`config.mk`:
```
export PLATFORM = ihp-sg13g2
export DESIGN_NAME = memory_unit_flat
export DESIGN_NICKNAME = d
export VERILOG_FILES = /design/src/rtl/memory_unit_if.sv /design/src/rtl/memory_unit.sv /design/src/flat_wrapper.sv
export SDC_FILE = /design/constraint.sdc
export NUM_CORES = 1
export LEC_CHECK = 0
export ABC_CLOCK_PERIOD_IN_PS = 4000
export BUFFER_PORTS_ARGS = -buffer_cell sg13g2_buf_2
export CAP_MARGIN = 20
export CORE_ASPECT_RATIO = 0.9
export CORE_UTILIZATION = 51
export CTS_CLUSTER_SIZE = 6
export DETAILED_ROUTE_END_ITERATION = 8
export HOLD_SLACK_MARGIN = 0.1
export PLACE_DENSITY_LB_ADDON = 0.12
export SKIP_LAST_GASP = 1
export SYNTH_ARGS = -nofsm -noshare
export SYNTH_HDL_FRONTEND = slang
export SYNTH_SLANG_ARGS = --single-unit
```
`constraint.sdc`:
```
create_clock -name clock -period 4 [get_ports clock]
set_clock_uncertainty 0.15 [all_clocks]
set_input_delay 0.2 -clock clock [delete_from_list [all_inputs] [get_ports clock]]
set_output_delay 0.2 -clock clock [all_outputs]
set_load 0.01 [all_outputs]
```
`src/rtl/memory_unit_if.sv`:
```
// memory_unit_if: core-side fetch/data ports and single-port memory bus bundled for memory_unit
//   master: memory_unit's view. It takes core requests and bus responses, and drives results, mem_busy and bus requests.
//   slave : the environment's view (core plus memory), with every direction reversed.
interface memory_unit_if #(parameter int DATA_SIZE = 32);
  logic [DATA_SIZE-1:0]   inst_mem_addr;
  logic                   inst_req;
  logic [31:0]            inst;
  logic [DATA_SIZE-1:0]   data_mem_addr;
  logic                   mem_rd_en;
  logic                   mem_wr_en;
  logic [DATA_SIZE/8-1:0] mem_byte_en;
  logic [DATA_SIZE-1:0]   wr_data;
  logic [DATA_SIZE-1:0]   rd_data;
  logic                   mem_busy;
  logic                   bus_cyc;
  logic                   bus_stb;
  logic                   bus_we;
  logic [DATA_SIZE-1:0]   bus_addr;
  logic [DATA_SIZE/8-1:0] bus_sel;
  logic [DATA_SIZE-1:0]   bus_wr_data;
  logic [DATA_SIZE-1:0]   bus_rd_data;
  logic                   bus_ack;
  modport master(
    input  inst_mem_addr, inst_req, data_mem_addr, mem_rd_en, mem_wr_en, mem_byte_en, wr_data,
           bus_rd_data, bus_ack,
    output inst, rd_data, mem_busy, bus_cyc, bus_stb, bus_we, bus_addr, bus_sel, bus_wr_data
  );
  modport slave(
    output inst_mem_addr, inst_req, data_mem_addr, mem_rd_en, mem_wr_en, mem_byte_en, wr_data,
           bus_rd_data, bus_ack,
    input  inst, rd_data, mem_busy, bus_cyc, bus_stb, bus_we, bus_addr, bus_sel, bus_wr_data
  );
endinterface

```
`src/rtl/memory_unit.sv`:
```
// memory_unit: serialises core data access then instruction fetch onto one ack-handshaked memory bus
//   clock, reset : rising-edge clock, asynchronous active-high reset
//   mu (master)  : core fetch/data requests in; inst, rd_data and mem_busy out; bus requests out; bus responses in
module memory_unit #(
  parameter int DATA_SIZE = 32
) (
  input logic          clock,
  input logic          reset,
  memory_unit_if.master mu
);
  localparam int BE = DATA_SIZE / 8;
  typedef enum logic [1:0] {IDLE, DATA, INST, DONE} state_t;
  state_t               state, state_nx;
  logic [DATA_SIZE-1:0] i_addr, d_addr, w_data, rd_q;
  logic [BE-1:0]        b_en;
  logic                 l_we, l_inst, l_data, data_req, req;
  logic [31:0]          inst_q;
  assign data_req = mu.mem_rd_en | mu.mem_wr_en;
  assign req      = data_req | mu.inst_req;
  assign mu.inst    = inst_q;
  assign mu.rd_data = rd_q;
  always_ff @(posedge clock or posedge reset)
    if (reset) state <= IDLE;
    else       state <= state_nx;
  always_comb begin
    state_nx = state;
    case (state)
      IDLE:    state_nx = data_req ? DATA : mu.inst_req ? INST : IDLE;
      DATA:    state_nx = mu.bus_ack ? (l_inst ? INST : DONE) : DATA;
      INST:    state_nx = mu.bus_ack ? DONE : INST;
      default: state_nx = IDLE;
    endcase
  end
  // Bus side is driven purely from state and the latched request copy, so
  // the core may change its inputs freely once a round has started.
  always_comb begin
    mu.bus_cyc     = state == DATA || state == INST;
    mu.bus_stb     = state == DATA || state == INST;
    mu.bus_we      = state == DATA && l_we;
    mu.bus_addr    = state == DATA ? d_addr : state == INST ? i_addr : '0;
    mu.bus_sel     = state == DATA ? b_en : state == INST ? {BE{1'b1}} : '0;
    mu.bus_wr_data = state == DATA ? w_data : '0;
    mu.mem_busy    = state == IDLE ? req : state != DONE;
  end
  // Both enables high counts as a store.
  always_ff @(posedge clock or posedge reset)
    if (reset) begin
      i_addr <= '0;
      d_addr <= '0;
      w_data <= '0;
      b_en   <= '0;
      l_we   <= 1'b0;
      l_inst <= 1'b0;
      l_data <= 1'b0;
    end else if (state == IDLE && req) begin
      i_addr <= mu.inst_mem_addr;
      d_addr <= mu.data_mem_addr;
      w_data <= mu.wr_data;
      b_en   <= mu.mem_byte_en;
      l_we   <= mu.mem_wr_en;
      l_inst <= mu.inst_req;
      l_data <= data_req;
    end
  // Acks outside DATA/INST are ignored; stores never touch rd_data.
  always_ff @(posedge clock or posedge reset)
    if (reset) begin
      inst_q <= '0;
      rd_q   <= '0;
    end else begin
      if (state == DATA && mu.bus_ack && l_data && !l_we) rd_q <= mu.bus_rd_data;
      if (state == INST && mu.bus_ack) inst_q <= mu.bus_rd_data[31:0];
    end
endmodule

```
`src/flat_wrapper.sv`:
```
// flat-port wrapper written by rule: the top's interface ports become plain ports
module memory_unit_flat 
#(
  parameter int DATA_SIZE = 32
)
  (clock, reset, mu_inst_mem_addr, mu_inst_req, mu_data_mem_addr, mu_mem_rd_en, mu_mem_wr_en, mu_mem_byte_en, mu_wr_data, mu_bus_rd_data, mu_bus_ack, mu_inst, mu_rd_data, mu_mem_busy, mu_bus_cyc, mu_bus_stb, mu_bus_we, mu_bus_addr, mu_bus_sel, mu_bus_wr_data);
  memory_unit_if #(.DATA_SIZE(DATA_SIZE)) mu_i ();
  input logic clock;
  input logic reset;
  input wire logic [$bits(mu_i.inst_mem_addr)-1:0] mu_inst_mem_addr;
  input wire logic [$bits(mu_i.inst_req)-1:0] mu_inst_req;
  input wire logic [$bits(mu_i.data_mem_addr)-1:0] mu_data_mem_addr;
  input wire logic [$bits(mu_i.mem_rd_en)-1:0] mu_mem_rd_en;
  input wire logic [$bits(mu_i.mem_wr_en)-1:0] mu_mem_wr_en;
  input wire logic [$bits(mu_i.mem_byte_en)-1:0] mu_mem_byte_en;
  input wire logic [$bits(mu_i.wr_data)-1:0] mu_wr_data;
  input wire logic [$bits(mu_i.bus_rd_data)-1:0] mu_bus_rd_data;
  input wire logic [$bits(mu_i.bus_ack)-1:0] mu_bus_ack;
  output wire logic [$bits(mu_i.inst)-1:0] mu_inst;
  output wire logic [$bits(mu_i.rd_data)-1:0] mu_rd_data;
  output wire logic [$bits(mu_i.mem_busy)-1:0] mu_mem_busy;
  output wire logic [$bits(mu_i.bus_cyc)-1:0] mu_bus_cyc;
  output wire logic [$bits(mu_i.bus_stb)-1:0] mu_bus_stb;
  output wire logic [$bits(mu_i.bus_we)-1:0] mu_bus_we;
  output wire logic [$bits(mu_i.bus_addr)-1:0] mu_bus_addr;
  output wire logic [$bits(mu_i.bus_sel)-1:0] mu_bus_sel;
  output wire logic [$bits(mu_i.bus_wr_data)-1:0] mu_bus_wr_data;
  assign mu_i.inst_mem_addr = mu_inst_mem_addr;
  assign mu_i.inst_req = mu_inst_req;
  assign mu_i.data_mem_addr = mu_data_mem_addr;
  assign mu_i.mem_rd_en = mu_mem_rd_en;
  assign mu_i.mem_wr_en = mu_mem_wr_en;
  assign mu_i.mem_byte_en = mu_mem_byte_en;
  assign mu_i.wr_data = mu_wr_data;
  assign mu_i.bus_rd_data = mu_bus_rd_data;
  assign mu_i.bus_ack = mu_bus_ack;
  assign mu_inst = mu_i.inst;
  assign mu_rd_data = mu_i.rd_data;
  assign mu_mem_busy = mu_i.mem_busy;
  assign mu_bus_cyc = mu_i.bus_cyc;
  assign mu_bus_stb = mu_i.bus_stb;
  assign mu_bus_we = mu_i.bus_we;
  assign mu_bus_addr = mu_i.bus_addr;
  assign mu_bus_sel = mu_i.bus_sel;
  assign mu_bus_wr_data = mu_i.bus_wr_data;
  memory_unit #(.DATA_SIZE(DATA_SIZE)) u_core (.clock(clock), .reset(reset), .mu(mu_i));
endmodule
```
==> impl_metrics.env, run 1 <==
export IMPL_outcome="finished with violations"
export IMPL_violations="fanout limit"
export IMPL_fin_cells=991
export IMPL_htree_levels=5
export IMPL_drt_total_wl_mm=31.5
export IMPL_root_buffer="buf_8"
export IMPL_ys_warn_count=1
export IMPL_clkSinkCount=169
export IMPL_synthTopCellsByArea="dfrbpq_1 (64%), mux2_1 (23%), a22oi_1 (2.8%)"
export IMPL_max_freq_mhz=466
export IMPL_clk_pin_slew_ns=0.03
export IMPL_io_pins=274
export IMPL_syn_area_per_cell_um2=26.3
export IMPL_max_vdd_ir_drop_v=0.0124
export IMPL_setup_viol=0
export IMPL_static_leakage_power_nw=560
export IMPL_synth_largest_area_cell="dfrbpq_1"
export IMPL_initial_core_util=0.524
export IMPL_p_total_w=0.00774
export IMPL_cts_hold_buf=137
export IMPL_grt_pass1_vias=6170
export IMPL_die_w_um=203
export IMPL_numCtsBuffers=49
export IMPL_start_kind="flip-flop"
export IMPL_powerDensity_mw_per_mm2=405
export IMPL_tightest_slew_ns=0.369
export IMPL_clk_path_buf_depth=3
export IMPL_setup_tns_ns=0
export IMPL_port_buffers=273
export IMPL_synth_compound_area_frac=0.0365
export IMPL_grt_overflow=0
export IMPL_maxCapViolations=0
export IMPL_dp_hpwl_mm=22.7
export IMPL_gp_congestion=0.592
export IMPL_mostFrequentLayoutCell="buf_2"
export IMPL_synth_simple_gate_area_frac=0.0329
export IMPL_clk_latency_ns=0.37
export IMPL_synth_mux_area_fraction=0.232
export IMPL_die_h_um=186
export IMPL_grt_use_total=0.111
export IMPL_synth_area_mm2=0.0129
export IMPL_critPathKind="reg -> out"
export IMPL_n_tap_cell=0
export IMPL_hold_class="in -> async"
export IMPL_period_needed_ns=2.15
export IMPL_synth_nets=628
export IMPL_fin_crit_sh=0.537
export IMPL_ctsResizeCount=0
export IMPL_ys_ff_latch=169
export IMPL_dp_cells=796
export IMPL_vias_per_cell=5.68
export IMPL_grt_max_degree=17
export IMPL_synth_xor_xnor_area_share=0
export IMPL_ant_nets=0
export IMPL_cts_setup_buffers=0
export IMPL_cp_max_fo=8
export IMPL_yosysUniqueCellTypes=21
export IMPL_area_growth_syn_to_layout_pct=48.0
export IMPL_rsz0062_at_grt="no"
export IMPL_drcViolationCount=0
export IMPL_synth_top_area_frac=0.642
export IMPL_floorplan_core_area_mm2=0.0246
export IMPL_initialDrtViolationCount=351
export IMPL_crit_required_ns=3.65
export IMPL_final_hold_violation_count=0
export IMPL_antenna_found_initial=0
export IMPL_cp_end_kind="primary output"
export IMPL_drv_fanout=1
export IMPL_grt_pass1_wl_mm=46.8
export IMPL_maxSlewHeadroom=0.853
export IMPL_wl_per_cell_um=31.8
export IMPL_die_area_mm2=0.0377
export IMPL_synth_comb_area_leader="multiplexers"
export IMPL_rr_startpoint="u_core.state[1]"
export IMPL_nets=1122
export IMPL_most_common_layout_cells="buf_2 (273), dfrbpq_1 (169), mux2_1 (165)"
export IMPL_vias=5624
export IMPL_crit_arrival_ns=1.80
export IMPL_seq_area_frac_synth=0.642
export IMPL_drv_slew=0
export IMPL_synthCells=490
export IMPL_num_rows=39
export IMPL_drive_gt1_frac=0.328
export IMPL_diodes=0
export IMPL_drt_pass1_iterations=4
export IMPL_startpoint="u_core.state[0]"
export IMPL_cts_tree="built"
[synthesized netlist by cell type]
cell type    n
buf_1        9
buf_16       3
nand2_2      1
nor2_2       1
and2_1      34
inv_1       35
buf_8       11
o21ai_1      3
a21oi_1      1
nor2b_2      1
nor2b_1      1
nand2_1      2
and4_1       1
mux2_1     165
nor2_1       1
or2_1        2
dfrbpq_1   169
a21o_1       6
a22oi_1     33
nand2b_1     2
buf_2        9
[power breakdown]
group	switching [W]	internal, W	total, W
Clock	0.000538	0.00119	0.00173
Combinational	0.000953	0.00127	0.00222
Sequential	0.000314	0.00347	0.00378
Total	0.00181	0.00593	0.00774
[worst paths after layout]
kind	endpoint	slack, ns	depth (start not counted)
worst min-delay path	u_core.mu.inst[7]	0.16	3
max in group asynchronous	u_core.w_data[8]	2.74	6
worst max-delay path	mu_bus_wr_data[10]	1.85	7
worst max register to register	u_core.mu.inst[21]	2.08	6
min in group clock	u_core.w_data[25]	0.16	1
worst min register to register	u_core.w_data[25]	0.16	1
[cell type report]
cell class | instances | area (µm²)
clock inverters | 9 | 49.0
fillers | 843 | 5530
multi-input cells | 254 | 3890
clock buffers | 49 | 1500
inverters | 35 | 191
flip-flops and latches | 169 | 8280
repair buffers | 475 | 5190
[worst max-delay path: stages (launching register included)]
cell	delay [ns]
dfrbpq_1	0.22
nor2b_2	0.20
buf_1	0.17
buf_1	0.20
buf_1	0.21
buf_1	0.20
and2_1	0.14
buf_2	0.09
[layer usage]
| layer | GRT usage | routed length [µm] |
|---|---|---|
| Metal5 | 0 | 3 |
| Metal4 | 0.00376 | 745 |
| Metal3 | 0.162 | 13100 |
| Metal2 | 0.296 | 17700 |
[state kept, by name, indices dropped and copies added, names as in the netlist]
| signal | count |
|---|---|
| u_core.b_en | 4 |
| u_core.d_addr | 32 |
| u_core.i_addr | 32 |
| u_core.l_data | 1 |
| u_core.l_inst | 1 |
| u_core.l_we | 1 |
| u_core.mu.inst | 32 |
| u_core.mu.rd_data | 32 |
| u_core.state | 2 |
| u_core.w_data | 32 |
[cells by family (layout without fill, tap and decap cells)]
logic type | count (synthesis) | in the layout
flip-flops | 169 | 169
multiplexers | 165 | 165
buffers and inverters | 67 | 568
AND/OR/NAND/NOR | 46 | 46
AO/OA/AOI/OAI | 43 | 43
[metrics by stage]
stage               utilization  cell area [µm²]  worst slack (ns)  hold slack [ns]
global placement          0.622            15300              1.96            0.140
detailed placement        0.622            15300              1.90            0.147
finish                    0.776            19100              1.85            0.164
global route              0.776            19100              1.68            0.161
floorplan                     -            12900             0.569            0.126
CTS                       0.776            19100              1.83            0.137
(Power assumes the default switching activity.)
==> run 2, diff against run 1 <==
--- a/config.mk
+++ b/config.mk
@@ -5,7 +5,7 @@
 export SDC_FILE = /design/constraint.sdc
 export NUM_CORES = 1
 export LEC_CHECK = 0
-export ABC_CLOCK_PERIOD_IN_PS = 4000
+export ABC_CLOCK_PERIOD_IN_PS = 2200
 export BUFFER_PORTS_ARGS = -buffer_cell sg13g2_buf_2
 export CAP_MARGIN = 20
 export CORE_ASPECT_RATIO = 0.9
==> constraint.sdc (replaced) <==
create_clock -name clock -period 2.2 [get_ports clock]
set_clock_uncertainty 0.15 [all_clocks]
set_input_delay 0.11 -clock clock [delete_from_list [all_inputs] [get_ports clock]]
set_output_delay 0.11 -clock clock [all_outputs]
set_load 0.01 [all_outputs]
==> impl_metrics.env, run 2 (same netlist as run 1, synthesis figures left out) <==
export IMPL_ant_nets=0
export IMPL_outcome="finished with violations"
export IMPL_place_ws_ns=0.620
export IMPL_grt_max_degree=17
export IMPL_grt_overflow=0
export IMPL_hold_class="in -> reg"
export IMPL_max_vdd_ir_drop_v=0.0108
export IMPL_rr_startpoint="u_core.state[0]"
export IMPL_start_kind="flip-flop"
export IMPL_grt_pass1_vias=6322
export IMPL_floorplan_core_area_mm2=0.0246
export IMPL_wl_per_cell_um=31.9
export IMPL_die_h_um=186
export IMPL_antenna_found_initial=0
export IMPL_whs_path_depth=3
export IMPL_num_rows=39
export IMPL_drcViolationCount=0
export IMPL_tightest_slew_ns=0.307
export IMPL_violations="fanout limit"
export IMPL_area_growth_syn_to_layout_pct=49.6
export IMPL_ctsResizeCount=0
export IMPL_fin_crit_sh=0.870
export IMPL_clk_latency_ns=0.36
export IMPL_grt_use_total=0.113
export IMPL_drv_slew=0
export IMPL_io_pins=274
export IMPL_finalWorstSetupSlack_ns=0.286
export IMPL_htree_levels=5
export IMPL_clkSinkCount=169
export IMPL_initialDrtViolationCount=321
export IMPL_final_hold_violation_count=0
export IMPL_gp_congestion=0.572
export IMPL_max_freq_mhz=522
export IMPL_reg2reg_depth=4
export IMPL_cp_end_kind="primary output"
export IMPL_powerDensity_mw_per_mm2=736
export IMPL_grt_pass1_wl_mm=48.1
export IMPL_diodes=0
export IMPL_drive_gt1_frac=0.333
export IMPL_cts_tree="built"
export IMPL_crit_arrival_ns=1.65
export IMPL_nets=1137
export IMPL_startpoint="u_core.state[1]"
export IMPL_mostFrequentLayoutCell="buf_2"
export IMPL_static_leakage_power_nw=551
export IMPL_maxCapViolations=0
export IMPL_dp_hpwl_mm=22.7
export IMPL_vias_per_cell=5.64
export IMPL_vias=5672
export IMPL_die_area_mm2=0.0377
export IMPL_drt_pass1_iterations=4
export IMPL_clk_pin_slew_ns=0.03
export IMPL_critPathKind="reg -> out"
export IMPL_clk_path_buf_depth=3
export IMPL_crit_required_ns=1.94
export IMPL_rsz0062_at_grt="no"
export IMPL_drt_total_wl_mm=32.1
export IMPL_drv_fanout=1
export IMPL_initial_core_util=0.524
export IMPL_reg2reg_to="u_core.mu.rd_data[17]"
export IMPL_period_needed_ns=1.91
export IMPL_setup_viol=0
export IMPL_cp_max_fo=8
export IMPL_n_tap_cell=0
export IMPL_cp_endpoint="mu_mem_busy"
export IMPL_reg2reg_setup_slack_ns=0.58
export IMPL_port_buffers=273
export IMPL_final_util=0.784
export IMPL_most_common_layout_cells="buf_2 (279), dfrbpq_1 (169), mux2_1 (165)"
export IMPL_maxSlewHeadroom=0.878
export IMPL_numCtsBuffers=49
export IMPL_die_w_um=203
export IMPL_root_buffer="buf_8"
export IMPL_setup_tns_ns=0
## run 2: changes by cell type in the layout (fill, tap and decap cells not counted)
cell / previous run / this run
buf_8: 33 / 34
buf_1: 65 / 66
buf_4: 0 / 2
buf_2: 273 / 279
dlygate4sd3_1: 137 / 142
inv_1: 44 / 43
inv_2: 0 / 1
## run 2: timing repair
| action | 4_1_cts | 5_1_grt |
|---|---|---|
| hold endpoints to repair | 195 | 0 |
| setup buffers | 0 | 0 |
| hold buffers | 142 | 0 |
## run 2: routing by layer
| layer | global-route usage | routed length (µm) | vias to the layer above |
|---|---|---|---|
| Metal5 | 0 | 0 | - |
| Metal4 | 0.00583 | 874 | 0 |
| Metal3 | 0.169 | 13400 | 101 |
| Metal2 | 0.295 | 17800 | 2711 |
| Metal1 | - | - | 2860 |
## run 2: worst min-delay path by stage
stage                              startpoint           endpoint  slack (ns)
final                          mu_wr_data[24]  u_core.w_data[24]        0.15
after global routing           mu_wr_data[23]  u_core.w_data[23]        0.12
after CTS                      mu_wr_data[24]  u_core.w_data[24]        0.12
after detailed placement  mu_data_mem_addr[2]   u_core.d_addr[2]        0.15
after global placement          u_core.l_inst      u_core.l_inst        0.14
after floorplan                    mu_bus_ack    u_core.state[1]        0.06
## run 2: critical path, cell delays in order (launching register included)
cell      delay [ns]
dfrbpq_1        0.23
nor2b_1         0.31
buf_1           0.24
buf_1           0.20
or2_1           0.14
nand2b_1        0.08
buf_2           0.09
## run 2: layout make-up
class                           instances  area [µm²]
Multi-Input combinational cell        254        3890
Sequential cell                       169        8280
Clock buffer                           49        1500
Fill cell                             841        5330
Clock inverter                          9        49.0
Timing Repair Buffer                  490        5380
Inverter                               35         192
## run 2: power breakdown
| part | switching [W] | total, W | internal, W |
|---|---|---|---|
| Clock | 0.000997 | 0.00316 | 0.00217 |
| Combinational | 0.00177 | 0.00417 | 0.00241 |
| Sequential | 0.000560 | 0.00686 | 0.00630 |
| Total | 0.00332 | 0.0142 | 0.0109 |
## run 2: through the flow
stage | area, µm² | power [W] | cells | hold slack, ns
floorplan | 12900 | 0.00927 | 490 | 0.0556
global placement | 15400 | 0.0107 | 806 | 0.143
detailed placement | 15400 | 0.0108 | 806 | 0.153
CTS | 19300 | 0.0142 | 1006 | 0.118
global route | 19300 | 0.0148 | 1006 | 0.125
finish | 19300 | 0.0142 | 1006 | 0.153
==> run 3, diff against run 2 <==
--- a/config.mk
+++ b/config.mk
@@ -9,7 +9,8 @@
 export BUFFER_PORTS_ARGS = -buffer_cell sg13g2_buf_2
 export CAP_MARGIN = 20
 export CORE_ASPECT_RATIO = 0.9
-export CORE_UTILIZATION = 51
+export CORE_MARGIN = 25
+export CORE_UTILIZATION = 50
 export CTS_CLUSTER_SIZE = 6
 export DETAILED_ROUTE_END_ITERATION = 8
 export HOLD_SLACK_MARGIN = 0.1
==> impl_metrics.env, run 3 (same netlist as run 1, synthesis figures left out) <==
export IMPL_die_area_mm2=0.0444
export IMPL_root_buffer="buf_8"
export IMPL_slowest_delay_ns=0.33
export IMPL_die_w_um=219
export IMPL_static_leakage_power_nw=572
export IMPL_drive_gt1_frac=0.330
export IMPL_ant_nets=0
export IMPL_clk_latency_ns=0.37
export IMPL_clk_path_buf_depth=3
export IMPL_num_rows=39
export IMPL_drcViolationCount=0
export IMPL_grt_pass1_vias=6308
export IMPL_p_int_w=0.0108
export IMPL_grt_overflow=0
export IMPL_cp_end_kind="primary output"
export IMPL_drv_slew=0
export IMPL_metal2Wirelength_mm=19.6
export IMPL_rr_startpoint="u_core.state[1]"
export IMPL_rsz0062_at_grt="no"
export IMPL_outcome="finished with violations"
export IMPL_io_pins=274
export IMPL_hold_class="in -> reg"
export IMPL_drt_pass1_iterations=4
export IMPL_htree_levels=5
export IMPL_critical_path_cell_chain="nor2b_1, buf_2, buf_1, buf_1, a22oi_1, inv_1, buf_2"
export IMPL_powerDensity_mw_per_mm2=743
export IMPL_setup_tns_ns=0
export IMPL_port_buffers=273
export IMPL_cpMaxStageDelayCell="nor2b_1"
export IMPL_area_growth_syn_to_layout_pct=48.9
export IMPL_n_tap_cell=0
export IMPL_vias_per_cell=5.82
export IMPL_reg2reg_to="u_core.mu.inst[5]"
export IMPL_max_vdd_ir_drop_v=0.0119
export IMPL_critPathKind="reg -> out"
export IMPL_gp_congestion=0.592
export IMPL_most_common_layout_cells="buf_2 (278), dfrbpq_1 (169), mux2_1 (165)"
export IMPL_grt_use_total=0.102
export IMPL_p_seq_frac=0.482
export IMPL_clkSinkCount=169
export IMPL_wl_metal4_um=751
export IMPL_floorplan_core_area_mm2=0.0248
export IMPL_antenna_found_initial=0
export IMPL_maxSlewHeadroom=0.864
export IMPL_fin_crit_sh=0.917
export IMPL_switching_share=0.241
export IMPL_numCtsBuffers=49
export IMPL_violations="fanout limit"
export IMPL_dp_hpwl_mm=24.6
export IMPL_final_util=0.774
export IMPL_reg2reg_setup_slack_ns=0.44
export IMPL_nets=1133
export IMPL_die_h_um=202
export IMPL_crit_required_ns=1.94
export IMPL_startpoint="u_core.state[1]"
export IMPL_diodes=0
export IMPL_drv_fanout=1
export IMPL_cp_max_fo=8
export IMPL_wl_metal3_mm=14.5
export IMPL_clk_pin_slew_ns=0.03
export IMPL_finalWorstSetupSlack_ns=0.182
export IMPL_max_freq_mhz=495
export IMPL_mostFrequentLayoutCell="buf_2"
export IMPL_critical_path_depth=7
export IMPL_cts_setup_buffers=0
export IMPL_power_frac_clock=0.222
export IMPL_power_frac_comb=0.296
export IMPL_period_needed_ns=2.02
export IMPL_crit_arrival_ns=1.76
export IMPL_grt_pass1_wl_mm=50.6
export IMPL_initialDrtViolationCount=325
export IMPL_final_hold_violation_count=0
export IMPL_wl_per_cell_um=34.9
export IMPL_start_kind="flip-flop"
export IMPL_setup_viol=0
export IMPL_whs_path_depth=3
export IMPL_p_sw_w=0.00344
export IMPL_initial_core_util=0.519
export IMPL_grt_max_degree=17
export IMPL_cp_buffers_inverters=5
export IMPL_tightest_slew_ns=0.341
export IMPL_hold_slack_ns=0.140
export IMPL_vias=5831
export IMPL_crit_family="buffers and inverters"
export IMPL_maxCapViolations=0
export IMPL_cp_endpoint="mu_bus_addr[14]"
export IMPL_place_ws_ns=0.519
export IMPL_cts_tree="built"
export IMPL_drt_total_wl_mm=34.9
export IMPL_reg2reg_depth=5
## run 3: changes by cell type in the layout (fill, tap and decap cells not counted)
cell and change:
buf_8 -1, dlygate4sd3_1 -2, buf_2 -1, buf_1 +2
buf_4 -2
## run 3: routing by layer
layer   GRT usage  up-vias  share of wire
Metal1          -     2862              -
Metal5          0        -        0.00083
Metal2      0.265     2850           0.56
Metal4    0.00381       10          0.022
Metal3      0.153      109           0.42
## run 3: layout make-up
| cell class | instances | area (µm²) |
|---|---|---|
| Multi-Input combinational cell | 254 | 3890 |
| Clock inverter | 9 | 49.0 |
| Sequential cell | 169 | 8280 |
| Clock buffer | 49 | 1500 |
| Inverter | 35 | 192 |
| Timing Repair Buffer | 486 | 5300 |
| Fill cell | 839 | 5620 |
## run 3: worst min path at each step
stage                             start                 to  slack, ns
floorplan                    mu_bus_ack    u_core.state[1]       0.06
global placement          u_core.l_inst      u_core.l_inst       0.15
detailed placement        u_core.l_inst      u_core.l_inst       0.15
CTS                 mu_data_mem_addr[6]   u_core.d_addr[6]       0.12
global route             mu_wr_data[21]  u_core.w_data[21]       0.11
finish                   mu_wr_data[21]  u_core.w_data[21]       0.14
## run 3: power by group through the flow
stage | registers (W) | clock network (W) | logic, W
after CTS | 0.00686 | 0.00319 | 0.00418
after detailed placement | 0.00686 | 0 | 0.00398
after global routing | 0.00698 | 0.00334 | 0.00454
after floorplan | 0.00683 | 0 | 0.00244
after global placement | 0.00684 | 0 | 0.00389
final | 0.00687 | 0.00317 | 0.00422
## run 3: per-stage QoR
step                power (W)  area (µm²)  cells
floorplan             0.00927       12900    490
global placement       0.0107       15400    804
detailed placement     0.0108       15400    804
CTS                    0.0142       19200   1002
global route           0.0148       19200   1002
finish                 0.0143       19200   1002
## run 3: what timing repair did
| action | in CTS | in global routing |
|---|---|---|
| endpoints found under the setup margin | 0 | 0 |
| gates resized for setup | 0 | 0 |
| hold buffers | 140 | 0 |
| hold endpoints to repair | 184 | 0 |
## run 3: worst register-to-register path: cells and delay by family (launching register included)
| kind | cells | stage delay, ns |
|---|---|---|
| buffers and inverters | 2 | 0.54 |
| flip-flops | 1 | 0.23 |
| multiplexers | 1 | 0.13 |
| AND/OR/NAND/NOR | 2 | 0.60 |
